**config.mk**
```make
export PLATFORM = ihp-sg13g2
export DESIGN_NAME = fcs_tx_stream
export DESIGN_NICKNAME = d
export VERILOG_FILES = /design/src/rtl/eth_pkg.sv /design/src/rtl/crc32_lanes.sv /design/src/rtl/fcs_tx_stream.sv
export SDC_FILE = /design/constraint.sdc
export NUM_CORES = 1
export LEC_CHECK = 0
export BUFFER_PORTS_ARGS = -buffer_cell sg13g2_buf_2
export CAP_MARGIN = 10
export CORE_MARGIN = 17
export CORE_UTILIZATION = 62
export DETAILED_ROUTE_END_ITERATION = 16
export GPL_TIMING_DRIVEN = 0
export PLACE_DENSITY = 0.93
export SYNTH_ARGS = -nofsm -noshare
export SYNTH_HDL_FRONTEND = slang
export SYNTH_HIERARCHICAL = 1
export SYNTH_SLANG_ARGS = --single-unit
export TNS_END_PERCENT = 30
```
**constraint.sdc**
```tcl
create_clock -name aclk -period 2.8 [get_ports aclk]
set_input_delay 0.42 -clock aclk [delete_from_list [all_inputs] [get_ports aclk]]
set_output_delay 0.42 -clock aclk [all_outputs]
set_load 0.01 [all_outputs]
```
**src/rtl/eth_pkg.sv**
```systemverilog
// Shared Ethernet definitions: CRC-32 constants, minimum frame length, the
// reflected CRC-32 byte step and the FCS inserter state type.
package eth_pkg;

  localparam logic [31:0] CRC32_POLY    = 32'hEDB88320;
  localparam logic [31:0] CRC32_INIT    = 32'hFFFFFFFF;
  localparam logic [31:0] CRC32_RESIDUE = 32'hDEBB20E3;
  localparam int          ETH_MIN_FRAME = 60;

  typedef enum logic {
    ST_DATA = 1'b0,
    ST_TAIL = 1'b1
  } fcs_state_e;

  function automatic logic [31:0] crc32_byte(input logic [31:0] crc, input logic [7:0] data);
    logic [31:0] c;
    c = crc ^ {24'h0, data};
    for (int b = 0; b < 8; b++) begin
      c = c[0] ? ((c >> 1) ^ CRC32_POLY) : (c >> 1);
    end
    return c;
  endfunction

endpackage

```
**src/rtl/crc32_lanes.sv**
```systemverilog
// Combinational multi-lane CRC-32 step. o_crc[i] is the CRC seen before lane i,
// o_crc[DATA_BYTES] the CRC after the whole beat; disabled lanes pass through.
module crc32_lanes
  import eth_pkg::*;
#(
  parameter int DATA_BYTES = 1
) (
  input  logic [31:0]                i_crc,
  input  logic [DATA_BYTES-1:0][7:0] i_data,
  input  logic [DATA_BYTES-1:0]      i_en,
  output logic [DATA_BYTES:0][31:0]  o_crc
);

  logic [31:0] w_c;

  always_comb begin
    w_c      = i_crc;
    o_crc    = '0;
    o_crc[0] = w_c;
    for (int i = 0; i < DATA_BYTES; i++) begin
      if (i_en[i]) w_c = crc32_byte(w_c, i_data[i]);
      o_crc[i+1] = w_c;
    end
  end

endmodule

```
**src/rtl/fcs_tx_stream.sv**
```systemverilog
// Ethernet FCS inserter on a 1/2/4/8-byte valid/ready stream: optional zero
// padding to the minimum length, CRC-32 append packed into the spare lanes.
module fcs_tx_stream
  import eth_pkg::*;
#(
  parameter int DATA_BYTES = 1,
  parameter int PAD_EN     = 1,
  parameter int MIN_FRAME  = ETH_MIN_FRAME
) (
  input  logic                    aclk,
  input  logic                    aresetn,
  input  logic [8*DATA_BYTES-1:0] s_tdata,
  input  logic [DATA_BYTES-1:0]   s_tkeep,
  input  logic                    s_tlast,
  input  logic                    s_tvalid,
  output logic                    s_tready,
  output logic [8*DATA_BYTES-1:0] m_tdata,
  output logic [DATA_BYTES-1:0]   m_tkeep,
  output logic                    m_tlast,
  output logic                    m_tvalid,
  input  logic                    m_tready,
  output logic                    fcs_tx_done
);

  localparam int CW = 16;

  fcs_state_e              r_state, w_state_nxt;
  logic [31:0]             r_crc;
  logic [CW-1:0]           r_byte_cnt;
  logic [CW-1:0]           r_pad_rem;
  logic [2:0]              r_fcs_idx;

  logic [8*DATA_BYTES-1:0] r_tdata_p1;
  logic [DATA_BYTES-1:0]   r_tkeep_p1;
  logic                    r_tlast_p1;
  logic                    r_vld_p1;

  logic                    w_s_ready, w_accept, w_tail_adv, w_load;
  logic [CW-1:0]           w_kcnt, w_k, w_sum, w_pad0, w_t, w_f, w_pad_used;
  logic [2:0]              w_fidx0, w_fcs_used;
  logic                    w_tail_on, w_last;
  logic [DATA_BYTES-1:0]   w_en, w_keep, w_is_fcs;
  logic [DATA_BYTES-1:0][7:0] w_lane_d;
  logic [DATA_BYTES-1:0][1:0] w_fsel;
  logic [DATA_BYTES:0][31:0]  w_crc;
  logic [8*DATA_BYTES-1:0] w_tdata;
  logic [31:0]             w_fcs;

  function automatic logic [CW-1:0] sat_cnt(input logic [CW-1:0] v);
    return (v >= CW'(MIN_FRAME)) ? CW'(MIN_FRAME) : v;
  endfunction

  assign w_s_ready  = (r_state == ST_DATA) && (!r_vld_p1 || m_tready);
  assign w_accept   = s_tvalid && w_s_ready;
  assign w_tail_adv = (r_state == ST_TAIL) && (!r_vld_p1 || m_tready);
  assign w_load     = w_accept || w_tail_adv;

  // Lane classification: data lanes first, then pad bytes, then FCS bytes.
  always_comb begin
    w_kcnt     = '0;
    w_k        = '0;
    w_sum      = '0;
    w_pad0     = '0;
    w_fidx0    = '0;
    w_tail_on  = 1'b0;
    w_t        = '0;
    w_f        = '0;
    w_pad_used = '0;
    w_fcs_used = '0;
    w_last     = 1'b0;
    w_en       = '0;
    w_keep     = '0;
    w_is_fcs   = '0;
    w_lane_d   = '0;
    w_fsel     = '0;
    for (int i = 0; i < DATA_BYTES; i++) begin
      if (s_tkeep[i]) w_kcnt = w_kcnt + CW'(1);
    end
    if (r_state == ST_DATA) begin
      w_k       = w_kcnt;
      w_sum     = r_byte_cnt + w_k;
      w_tail_on = s_tlast;
      if ((PAD_EN != 0) && s_tlast && (w_sum < CW'(MIN_FRAME))) w_pad0 = CW'(MIN_FRAME) - w_sum;
    end else begin
      w_sum     = r_byte_cnt;
      w_tail_on = 1'b1;
      w_pad0    = r_pad_rem;
      w_fidx0   = r_fcs_idx;
    end
    for (int i = 0; i < DATA_BYTES; i++) begin
      w_t = CW'(i) - w_k;
      if (CW'(i) < w_k) begin
        w_en[i]     = 1'b1;
        w_keep[i]   = 1'b1;
        w_lane_d[i] = s_tdata[8*i +: 8];
      end else if (w_tail_on) begin
        if (w_t < w_pad0) begin
          w_en[i]    = 1'b1;
          w_keep[i]  = 1'b1;
          w_pad_used = w_pad_used + CW'(1);
        end else begin
          w_f = CW'(w_fidx0) + w_t - w_pad0;
          if (w_f < CW'(4)) begin
            w_keep[i]   = 1'b1;
            w_is_fcs[i] = 1'b1;
            w_fsel[i]   = w_f[1:0];
            w_fcs_used  = w_fcs_used + 3'd1;
            if (w_f == CW'(3)) w_last = 1'b1;
          end
        end
      end
    end
  end

  crc32_lanes #(
    .DATA_BYTES (DATA_BYTES)
  ) u_crc (
    .i_crc  (r_crc),
    .i_data (w_lane_d),
    .i_en   (w_en),
    .o_crc  (w_crc)
  );

  // FCS lanes take the inverted CRC as it stood just before them.
  always_comb begin
    w_tdata = '0;
    w_fcs   = '0;
    for (int i = 0; i < DATA_BYTES; i++) begin
      w_fcs = ~w_crc[i];
      if (w_is_fcs[i])  w_tdata[8*i +: 8] = w_fcs[8*w_fsel[i] +: 8];
      else if (w_en[i]) w_tdata[8*i +: 8] = w_lane_d[i];
    end
  end

  always_comb begin
    w_state_nxt = r_state;
    case (r_state)
      ST_DATA: if (w_accept && s_tlast && !w_last) w_state_nxt = ST_TAIL;
      ST_TAIL: if (w_tail_adv && w_last)           w_state_nxt = ST_DATA;
      default:                                     w_state_nxt = ST_DATA;
    endcase
  end

  always_ff @(posedge aclk) begin
    if (!aresetn) begin
      r_state    <= ST_DATA;
      r_crc      <= CRC32_INIT;
      r_byte_cnt <= '0;
      r_pad_rem  <= '0;
      r_fcs_idx  <= '0;
    end else begin
      r_state <= w_state_nxt;
      if (w_load) begin
        if (w_last) begin
          r_crc      <= CRC32_INIT;
          r_byte_cnt <= '0;
          r_pad_rem  <= '0;
          r_fcs_idx  <= '0;
        end else begin
          r_crc      <= w_crc[DATA_BYTES];
          r_byte_cnt <= sat_cnt(w_sum);
          r_pad_rem  <= w_pad0 - w_pad_used;
          r_fcs_idx  <= w_fidx0 + w_fcs_used;
        end
      end
    end
  end

  // Output register stage (p1): holds while stalled.
  always_ff @(posedge aclk) begin
    if (!aresetn) begin
      r_vld_p1   <= 1'b0;
      r_tlast_p1 <= 1'b0;
      r_tdata_p1 <= '0;
      r_tkeep_p1 <= '0;
    end else if (w_load) begin
      r_vld_p1   <= 1'b1;
      r_tlast_p1 <= w_last;
      r_tdata_p1 <= w_tdata;
      r_tkeep_p1 <= w_keep;
    end else if (m_tready) begin
      r_vld_p1   <= 1'b0;
      r_tlast_p1 <= 1'b0;
    end
  end

  assign s_tready    = w_s_ready;
  assign m_tdata     = r_tdata_p1;
  assign m_tkeep     = r_tkeep_p1;
  assign m_tlast     = r_tlast_p1;
  assign m_tvalid    = r_vld_p1;
  assign fcs_tx_done = r_vld_p1 && m_tready && r_tlast_p1;

endmodule

```
==> run summary, run 1 <==
RR Endpoint: r_crc[19]$_SDFFE_PN1P_
CTS tree: built
CP startpoint kind: input port
P per Cell Area: 412 mW/mm²
Period minus WS final: 2.77 ns
core area: 0.0150 mm²
fraction of layout cells with a size suffix above 1: 10.5%
multiplexer share of the synthesized area: 5.65%
Remaining Overflow, GRT: 0
Max Transition Viols Final: 0
CTS buffer count: 17
max incr delay on CP: 0.25 ns
Clock Tree Root: buf_4
reg-to-reg setup timing slack: 0.20 ns
# rows: 32
Worst slew margin: 84.2%
failing checks: fanout limit
crit path max fanout: 8
detailed-route via count: 5660
Die Wd: 159 µm
final setup fails: 0
maxcap violations: 0
Die ar.: 0.0252 mm²
CTS sink count: 69
ant diodes: 0
nets@finish: 852
initial antenna violation count: 0
GRT Metal2 Usage: 32.9%
final instance area: 0.0113 mm²
vias per inst: 6.68
largest family of logic cells by synthesized area: simple AND/OR/NAND/NOR gates
placed cell area: 0.0106 mm²
Die Height: 159 µm
reg2reg path depth: 17
Max Buffers Root-to-Sink: 2
Worst EP arrival: 2.98 ns
yosys warns: 4
worst slew pin tran: 0.397 ns
worst hold start: r_pad_rem[15]$_SDFFE_PN0P_
post-synthesis sequential area ratio: 35.0%
dpl hpwl: 16100 µm
H-tree levels: 4
Synth Cell Area: 0.00966 mm²
Final period util: 99.0%
Leakage Power: 0.317 µW
area share of the largest cell type after synthesis: 35.0%
Hold Path Depth: 1
Synth top cells by count: nand2_1, xnor2_1, dfrbpq_1
TNS Setup: 0 ns
Peak VDD IR: 10.2 mV
flops & latches, synth: 69
Post-route DRC: 0
overall power: 4650 µW
gpl congestion: 0.476
status: complete, but fails checks
Gate Count Post-Synth: 668
Antenna Nets Post-Route: 0
Filler cells: 628
synthesized area per cell: 14.5 µm²
Worst Hold Path EP: r_pad_rem[15]$_SDFFE_PN0P_
WL Metal3: 8580 µm
Pre-Repair DR Iteration Count: 5
max frequency: 0.361 GHz
Worst-Skew Late Latency: 0.34 ns
Final Hold Fails: 0
compound-cell area share of the yosys netlist: 11.7%
WL final: 23100 µm
global route hottest layer: Metal2
largest net degree at the start of global routing: 17
Cells after DPL: 794
Worst Path Required: 3.00 ns
number of global-route vias before repair: 5121
DRT Metal2 WL: 11200 µm
Initial Util: 64.2%
Hold Buf Count CTS: 0
max-fanout violation count: 1
final core occ: 75.1%
xor/xnor share of the synthesized area: 12.0%
DR iter-0 viols: 699
Post-Layout Cell Count: 847
CP max-delay cell: xnor2_1
first-pass GRT wire length: 34600 µm
n_taps: 0
post-synthesis simple-gate area fraction: 26.2%
Clock Skew: 0.00657 ns
DR WL/cell: 27.3 µm
Primary FF master, synth: dfrbpq_1
io pins: 27
Hold Crit Class: reg -> reg
total track usage: 11.8%
Worst Setup End Kind: register
IO Port Bufs: 25
Distinct cells, synth: 39
grt Metal3 use: 15.6%
Yosys top cell by area: dfrbpq_1
top cells by area, synth: dfrbpq_1, xnor2_1, nand2_1, mux2_1, nand3_1
Metal4 Routed Length: 3360 µm
critical path, cell by cell: buf_2 -> buf_8 -> buf_2 -> nor2b_2 -> buf_1 -> buf_2 -> buf_1 -> buf_1 -> and2_1 -> xnor2_1 -> xnor2_1 -> buf_2 -> xnor2_1 -> xnor2_1 -> buf_2 -> xnor2_1 -> mux2_1 -> nand2_1 -> nand3_1
FF-to-FF Start: r_state$_SDFF_PN0_
CP Class: in -> reg
dominant cell by count in the synthesized netlist: nand2_1
clock-pin slew on the worst setup and hold paths: 0.03 ns
area grow syn2layout: 16.9%
Metal4 GRT Util: 1.12%
-- state kept, by name, summed over array words and instances, names as in the netlist --
signal,flops
r_crc,32
m_tlast,1
r_pad_rem,16
r_fcs_idx,3
m_tdata,8
r_byte_cnt,6
m_tvalid,1
r_state,1
m_tkeep,1
-- stage by stage --
step	setup WS, ns	hold WS, ns
3_5_place_dp	-0.847	0.274
6_report	0.0269	0.281
2_1_floorplan	0.332	0.261
5_1_grt	-0.0498	0.294
3_3_place_gp	-0.323	0.273
4_1_cts	0.0167	0.284
-- layer usage --
| metal | vias to the layer above | part of all wire [%] |
|---|---|---|
| Metal4 | 12 | 15 |
| Metal5 | - | 0.20 |
| Metal2 | 2599 | 48 |
| Metal1 | 2571 | - |
| Metal3 | 478 | 37 |
-- cell usage in the layout, fill, tap and decap left out, types with 2 or more instances in the layout --
cell type | netlist | final
nor3_2 | 2 | 2
buf_1 | 62 | 109
nand3_1 | 53 | 53
nand2_1 | 97 | 97
nor3_1 | 9 | 9
a21oi_1 | 39 | 39
a21oi_2 | 3 | 3
nand3b_1 | 3 | 3
nor4_2 | 3 | 3
a21o_1 | 8 | 8
buf_4 | 3 | 4
and2_1 | 19 | 19
buf_2 | 8 | 43
nand4_1 | 5 | 5
nand2b_1 | 13 | 13
nor2_1 | 31 | 31
mux2_1 | 29 | 29
or3_1 | 7 | 7
nor2b_1 | 9 | 8
inv_1 | 11 | 22
and3_1 | 8 | 8
dfrbpq_1 | 69 | 69
xor2_1 | 5 | 5
o21ai_1 | 41 | 41
nor2b_2 | 1 | 2
a22oi_1 | 5 | 5
and4_1 | 2 | 2
or2_1 | 6 | 6
nor4_1 | 7 | 7
xnor2_1 | 75 | 75
a221oi_1 | 14 | 14
buf_8 | 10 | 27
or4_1 | 5 | 5
tiehi | 1 | 69
-- area by class of cell --
cell class	instances	area [µm²]	area share, %
timing repair buffer	83	682	6.04
buffer	84	847	7.51
multi-input combinational	503	5370	47.5
inverter	11	59.9	0.530
clock inverter	11	59.9	0.530
sequential	69	3380	29.9
clock buffer	17	392	3.47
tie	69	501	4.44
-- power by group --
part / switching (µW) / internal [µW]
registers: 158 / 1560
clock network: 308 / 443
logic: 1110 / 1070
-- critical path, delay by kind of cell --
family        cells  cell delay, ns
simple gates      4            0.43
buf+inv           9            1.15
mux               1            0.13
xor+xnor          5            0.84
-- timing repair --
action	in CTS	in global routing
setup buffers	9	16
setup endpoints to repair	13	13
pin swaps	8	5
resized for setup	1	2
-- how the worst max path moves through the flow --
stage	to	depth (start not counted)	startpoint	slack (ns)
2_1_floorplan	r_crc[19]$_SDFFE_PN1P_	13	s_tkeep	0.33
3_3_place_gp	r_crc[19]$_SDFFE_PN1P_	14	s_tkeep	-0.32
3_5_place_dp	r_crc[19]$_SDFFE_PN1P_	17	s_tkeep	-0.85
4_1_cts	r_crc[18]$_SDFFE_PN1P_	16	s_tkeep	0.02
5_1_grt	r_crc[19]$_SDFFE_PN1P_	19	s_tkeep	-0.05
6_report	r_crc[19]$_SDFFE_PN1P_	19	s_tkeep	0.03
-- kinds of logic after synthesis --
family                    Yosys count
and+or+nand+nor                   283
muxes                              30
xor gates and xnor gates           80
DFF                                69
other                               1
AOI/OAI and AO/OA                 110
buffers and inverters              95
Note: power is estimated with default switching activity, not from simulation.
==> inputs of run 2 (changes only) <==
- CORE_UTILIZATION: 62 -> 60
- PLACE_DENSITY: 0.93 -> 0.91
==> run summary, run 2 (same netlist as run 1, synthesis figures left out) <==
largest net degree at the start of global routing: 17 (unchanged)
gpl congestion: 0.512 (was 0.476)
RR Endpoint: r_crc[5]$_SDFFE_PN1P_ (was r_crc[19]$_SDFFE_PN1P_)
clock-pin slew on the worst setup and hold paths: 0.04 ns (was 0.03 ns)
FF-to-FF Start: r_byte_cnt[2]$_SDFFE_PN0P_ (was r_state$_SDFF_PN0_)
DR WL/cell: 26.5 µm (was 27.3 µm)
worst setup path end: r_crc[5]$_SDFFE_PN1P_ (was r_crc[19]$_SDFFE_PN1P_)
global route hottest layer: Metal2 (unchanged)
Pre-Repair DR Iteration Count: 5 (unchanged)
n_taps: 0 (unchanged)
overall power: 4650 µW (about the same)
ant diodes: 0 (unchanged)
Clock Tree Root: buf_4 (unchanged)
largest register by flop count: r_crc (unchanged)
Initial Util: 61.3% (was 64.2%)
Die Wd: 161 µm (was 159 µm)
area grow syn2layout: 17.1% (was 16.9%)
CP most frequent cell: buf_1
failing checks: fanout limit (unchanged)
reg-to-reg setup timing slack: 0.27 ns (was 0.20 ns)
P per Cell Area: 411 mW/mm² (was 412 mW/mm²)
area of the multi-input gates: 0.00537 mm² (unchanged)
Clk network pwr share: 16.2% (was 16.1%)
Worst Path Required: 3.00 ns (about the same)
Hold Buf Count CTS: 0 (unchanged)
# rows: 33 (was 32)
total track usage: 11.6% (was 11.8%)
CP startpoint kind: input port (unchanged)
critical path, cell by cell: buf_2 -> buf_8 -> buf_1 -> nor2b_2 -> buf_1 -> buf_1 -> buf_1 -> buf_1 -> and2_1 -> xnor2_1 -> xnor2_1 -> buf_2 -> xnor2_1 -> xnor2_1 -> mux2_1 -> nand2_1 -> nand3_1 (was buf_2 -> buf_8 -> buf_2 -> nor2b_2 -> buf_1 -> buf_2 -> buf_1 -> buf_1 -> and2_1 -> xnor2_1 -> xnor2_1 -> buf_2 -> xnor2_1 -> xnor2_1 -> buf_2 -> xnor2_1 -> mux2_1 -> nand2_1 -> nand3_1)
max frequency: 0.365 GHz (was 0.361 GHz)
CTS sink count: 69 (unchanged)
Final Hold Fails: 0 (unchanged)
highest-count cells in the layout ignoring fill and taps: buf_1, nand2_1, xnor2_1 (unchanged)
Metal4 GRT Util: 1.32% (was 1.12%)
detailed-route via count: 5603 (was 5660)
worst hold start: r_pad_rem[15]$_SDFFE_PN0P_ (unchanged)
Net Switching: 1570 µW (was 1580 µW)
final instance area: 0.0113 mm² (about the same)
Antenna Nets Post-Route: 0 (unchanged)
Worst-Skew Late Latency: 0.34 ns (about the same)
Hold WS: 0.297 ns (was 0.281 ns)
Remaining Overflow, GRT: 0 (unchanged)
first-pass GRT wire length: 34100 µm (was 34600 µm)
DR iter-0 viols: 536 (was 699)
CTS buffer count: 17 (unchanged)
Worst Setup End Kind: register (unchanged)
Die Height: 161 µm (was 159 µm)
Hold Crit Class: reg -> reg (unchanged)
Max Buffers Root-to-Sink: 2 (unchanged)
CTS tree: built (unchanged)
nets@finish: 857 (was 852)
Period minus WS final: 2.74 ns (was 2.77 ns)
placed cell area: 0.0106 mm² (unchanged)
CP Class: in -> reg (unchanged)
combinational share of power: 46.9% (about the same)
Peak VDD IR: 8.66 mV (was 10.2 mV)
commonest non-fill, non-tap cell in the layout: buf_1 (unchanged)
number of global-route vias before repair: 5046 (was 5121)
crit path max fanout: 8 (unchanged)
grt Metal3 use: 15.2% (was 15.6%)
GRT Metal2 Usage: 31.9% (was 32.9%)
WL final: 22600 µm (was 23100 µm)
Worst EP arrival: 2.94 ns (was 2.98 ns)
Filler cells: 701 (was 628)
CP max-delay cell: xnor2_1 (unchanged)
IO Port Bufs: 25 (unchanged)
H-tree levels: 4 (unchanged)
Post-route DRC: 0 (unchanged)
core area: 0.0157 mm² (was 0.0150 mm²)
Int Pwr: 3080 µW (about the same)
Final period util: 97.8% (was 99.0%)
crit path from: s_tkeep (unchanged)
worst slew pin tran: 0.383 ns (was 0.397 ns)
max-fanout violation count: 1 (unchanged)
Leakage Power: 0.357 µW (was 0.317 µW)
max incr delay on CP: 0.28 ns (was 0.25 ns)
register area: 0.00338 mm² (unchanged)
status: complete, but fails checks (unchanged)
vias per inst: 6.58 (was 6.68)
initial antenna violation count: 0 (unchanged)
number of flip-flops in the largest register: 32 (unchanged)
final setup fails: 0 (unchanged)
Worst slew margin: 84.7% (was 84.2%)
Clock Skew: 0.00880 ns (was 0.00657 ns)
sequential share of power: 36.9% (about the same)
io pins: 27 (unchanged)
Max Transition Viols Final: 0 (unchanged)
switching fraction of total power: 33.7% (was 33.9%)
dpl hpwl: 16300 µm (was 16100 µm)
fraction of layout cells with a size suffix above 1: 10.3% (was 10.5%)
maxcap violations: 0 (unchanged)
TNS Setup: 0 ns (unchanged)
reg2reg path depth: 16 (was 17)
Die ar.: 0.0259 mm² (was 0.0252 mm²)
==> run 2: changes by cell type in the layout (fill, tap and decap cells not counted) <==
cell   previous run  this run
buf_1           109       115
buf_8            27        26
==> run 2: how the worst min path moves through the flow <==
stage,end,slack [ns],cells after the start
4_1_cts,m_tlast$_SDFFE_PN0P_,0.30,3
3_5_place_dp,r_pad_rem[15]$_SDFFE_PN0P_,0.29,1
3_3_place_gp,r_pad_rem[15]$_SDFFE_PN0P_,0.27,1
5_1_grt,r_byte_cnt[1]$_SDFFE_PN0P_,0.30,3
6_report,r_pad_rem[15]$_SDFFE_PN0P_,0.30,1
2_1_floorplan,r_pad_rem[15]$_SDFFE_PN0P_,0.26,1
==> run 2: worst max-delay path, delay by kind of cell <==
kind	cells	cell delay, ns
buffers and inverters	8	1.08
XOR/XNOR	4	0.80
AND/OR/NAND/NOR	4	0.50
multiplexers	1	0.15
==> run 2: final cells by class <==
type / instances / area share (%)
multi-input combinational: 503 / 47.5
sequential: 69 / 29.9
buffer: 84 / 7.49
timing repair buffer: 88 / 6.21
tie: 69 / 4.43
clock buffer: 17 / 3.47
clock inverter: 11 / 0.529
inverter: 11 / 0.529
==> run 2: metal layers <==
metal	vias to the layer above	wire, µm
Metal1	2595	-
Metal2	2526	11200
Metal3	476	8530
Metal4	6	2880
Metal5	-	36
==> run 2: repair_timing <==
action,4_1_cts,5_1_grt
endpoints found under the setup margin,13,12
pin swaps,6,8
setup buffers,8,22
gates resized for setup,1,0
==> run 2: power by group through the flow <==
stage	combinational (µW)	clock (µW)	sequential, µW
after floorplan	1550	0	1660
after global placement	1790	0	1710
after detailed placement	1880	0	1720
after CTS	1970	762	1710
after global routing	2340	809	1730
final	2180	755	1710
==> run 2: metrics by stage <==
step | std cells | setup slack, ns | util, %
after floorplan | 736 | 0.332 | -
after global placement | 761 | -0.338 | 65.9
after detailed placement | 794 | -0.773 | 67.4
after CTS | 830 | 0.0373 | 70.7
after global routing | 852 | -0.0549 | 71.8
final | 852 | 0.0623 | 71.8
==> inputs of run 3 (changes only) <==
- CORE_ASPECT_RATIO: default -> 1.1
==> run summary, run 3 (same netlist as run 1, synthesis figures left out) <==
Die ar.: 0.0259 mm² (about the same)
Pre-Repair DR Iteration Count: 5 (unchanged)
largest net degree at the start of global routing: 17 (unchanged)
FF-to-FF Start: r_byte_cnt[1]$_SDFFE_PN0P_ (was r_byte_cnt[2]$_SDFFE_PN0P_)
maxcap violations: 0 (unchanged)
DR iter-0 viols: 577 (was 536)
Worst Path Required: 3.00 ns (about the same)
CP max-delay cell: xnor2_1 (unchanged)
dpl hpwl: 16000 µm (was 16300 µm)
H-tree levels: 4 (unchanged)
critical path, cell by cell: buf_2 -> buf_8 -> buf_1 -> nor2b_2 -> buf_1 -> buf_2 -> buf_1 -> buf_1 -> and2_1 -> xnor2_1 -> xnor2_1 -> buf_1 -> xnor2_1 -> xnor2_1 -> a21oi_1 -> nand2_1 -> nand3_1 (was buf_2 -> buf_8 -> buf_1 -> nor2b_2 -> buf_1 -> buf_1 -> buf_1 -> buf_1 -> and2_1 -> xnor2_1 -> xnor2_1 -> buf_2 -> xnor2_1 -> xnor2_1 -> mux2_1 -> nand2_1 -> nand3_1)
status: complete, but fails checks (unchanged)
max incr delay on CP: 0.34 ns (was 0.28 ns)
worst setup path end: r_crc[24]$_SDFFE_PN1P_ (was r_crc[5]$_SDFFE_PN1P_)
RR Endpoint: r_crc[10]$_SDFFE_PN1P_ (was r_crc[5]$_SDFFE_PN1P_)
nets@finish: 848 (was 857)
area grow syn2layout: 16.3% (was 17.1%)
Die Wd: 155 µm (was 161 µm)
DR WL/cell: 27.0 µm (was 26.5 µm)
initial antenna violation count: 0 (unchanged)
# rows: 34 (was 33)
largest register by flop count: r_crc (unchanged)
CTS sink count: 69 (unchanged)
first-pass GRT wire length: 34300 µm (was 34100 µm)
max-fanout violation count: 1 (unchanged)
CP startpoint kind: input port (unchanged)
Peak VDD IR: 7.25 mV (was 8.66 mV)
Final Hold Fails: 0 (unchanged)
fraction of layout cells with a size suffix above 1: 9.96% (was 10.3%)
reg2reg path depth: 16 (unchanged)
Worst-Skew Late Latency: 0.34 ns (about the same)
Max Buffers Root-to-Sink: 2 (unchanged)
Die Height: 167 µm (was 161 µm)
n_taps: 0 (unchanged)
Max Transition Viols Final: 0 (unchanged)
crit path from: s_tkeep (unchanged)
CP Class: in -> reg (unchanged)
Worst slew margin: 83.3% (was 84.7%)
number of global-route vias before repair: 5116 (was 5046)
core area: 0.0155 mm² (was 0.0157 mm²)
io pins: 27 (unchanged)
Clock Skew: 0.00653 ns (was 0.00880 ns)
Worst Setup End Kind: register (unchanged)
detailed-route via count: 5615 (was 5603)
CTS tree: built (unchanged)
Hold Buf Count CTS: 0 (unchanged)
number of flip-flops in the largest register: 32 (unchanged)
clock-pin slew on the worst setup and hold paths: 0.03 ns (was 0.04 ns)
Initial Util: 62.4% (was 61.3%)
Final period util: 99.0% (was 97.8%)
Post-route DRC: 0 (unchanged)
final setup fails: 0 (unchanged)
Antenna Nets Post-Route: 0 (unchanged)
ant diodes: 0 (unchanged)
Remaining Overflow, GRT: 0 (unchanged)
Clock Tree Root: buf_4 (unchanged)
Period minus WS final: 2.77 ns (was 2.74 ns)
gpl congestion: 0.509 (was 0.512)
worst slew pin tran: 0.418 ns (was 0.383 ns)
P per Cell Area: 410 mW/mm² (was 411 mW/mm²)
max frequency: 0.361 GHz (was 0.365 GHz)
CTS buffer count: 17 (unchanged)
IO Port Bufs: 25 (unchanged)
CP most frequent cell: buf_1 (unchanged)
final core occ: 72.6% (was 71.8%)
Hold Crit Class: reg -> reg (unchanged)
WL final: 22700 µm (was 22600 µm)
reg-to-reg setup timing slack: 0.24 ns (was 0.27 ns)
overall power: 4610 µW (was 4650 µW)
Worst EP arrival: 2.97 ns (was 2.94 ns)
vias per inst: 6.66 (was 6.58)
failing checks: fanout limit (unchanged)
Leakage Power: 0.344 µW (was 0.357 µW)
crit path max fanout: 8 (unchanged)
total track usage: 11.5% (was 11.6%)
highest-count cells in the layout ignoring fill and taps: buf_1, nand2_1, xnor2_1 (unchanged)
commonest non-fill, non-tap cell in the layout: buf_1 (unchanged)
-- run 3: cell types whose count changed in the layout (fill, tap and decap cells not counted) --
cell and delta:
buf_2 -4, buf_1 -5
-- run 3: area by class of cell --
type	instances	area (µm²)
Buffer	84	847
Fill cell	683	4250
Clock inverter	11	59.9
Sequential cell	69	3380
Clock buffer	17	392
Inverter	11	59.9
Tie cell	69	501
Multi-Input combinational cell	503	5370
Timing Repair Buffer	79	630
-- run 3: worst min-delay path by stage --
stage	from	to	slack (ns)	cells after the start
finish	r_pad_rem[15]$_SDFFE_PN0P_	r_pad_rem[15]$_SDFFE_PN0P_	0.28	1
global route	s_tlast	r_state$_SDFF_PN0_	0.30	3
CTS	r_pad_rem[15]$_SDFFE_PN0P_	r_pad_rem[15]$_SDFFE_PN0P_	0.28	1
detailed placement	r_pad_rem[15]$_SDFFE_PN0P_	r_pad_rem[15]$_SDFFE_PN0P_	0.27	1
global placement	r_pad_rem[15]$_SDFFE_PN0P_	r_pad_rem[15]$_SDFFE_PN0P_	0.28	1
floorplan	r_pad_rem[15]$_SDFFE_PN0P_	r_pad_rem[15]$_SDFFE_PN0P_	0.26	1
-- run 3: critical path, delay by kind of cell --
kind                      cells  cell delay, ns
AOI/OAI and AO/OA             1            0.10
and+or+nand+nor               4            0.46
xor gates and xnor gates      4            0.92
buffers and inverters         8            1.07
-- run 3: what timing repair did --
action | in CTS | in global routing
endpoints found under the hold margin | 0 | 0
resized for setup | 1 | 1
setup endpoints to repair | 9 | 13
pin swaps | 5 | 8
setup buffers | 6 | 15
-- run 3: through the flow --
step | cells | setup slack (ns) | hold WS [ns] | setup TNS, ns | area (µm²)
4_1_cts | 828 | 0.0220 | 0.284 | 0 | 11100
2_1_floorplan | 736 | 0.332 | 0.261 | 0 | 10200
5_1_grt | 843 | -0.0444 | 0.296 | -0.150 | 11200
3_5_place_dp | 794 | -0.640 | 0.274 | -6.89 | 10600
6_report | 843 | 0.0267 | 0.282 | 0 | 11200
3_3_place_gp | 761 | -0.335 | 0.276 | -1.02 | 10400
-- run 3: power breakdown --
| group | total, µW | switching, µW | internal (µW) |
|---|---|---|---|
| clock network | 748 | 305 | 442 |
| logic | 2140 | 1080 | 1060 |
| registers | 1720 | 156 | 1560 |
| total | 4610 | 1550 | 3060 |
-- run 3: layer usage --
metal	wire, µm	global-route usage (%)
Metal2	10800	31.5
Metal3	8330	15.4
Metal4	3540	1.14
Metal5	40	0
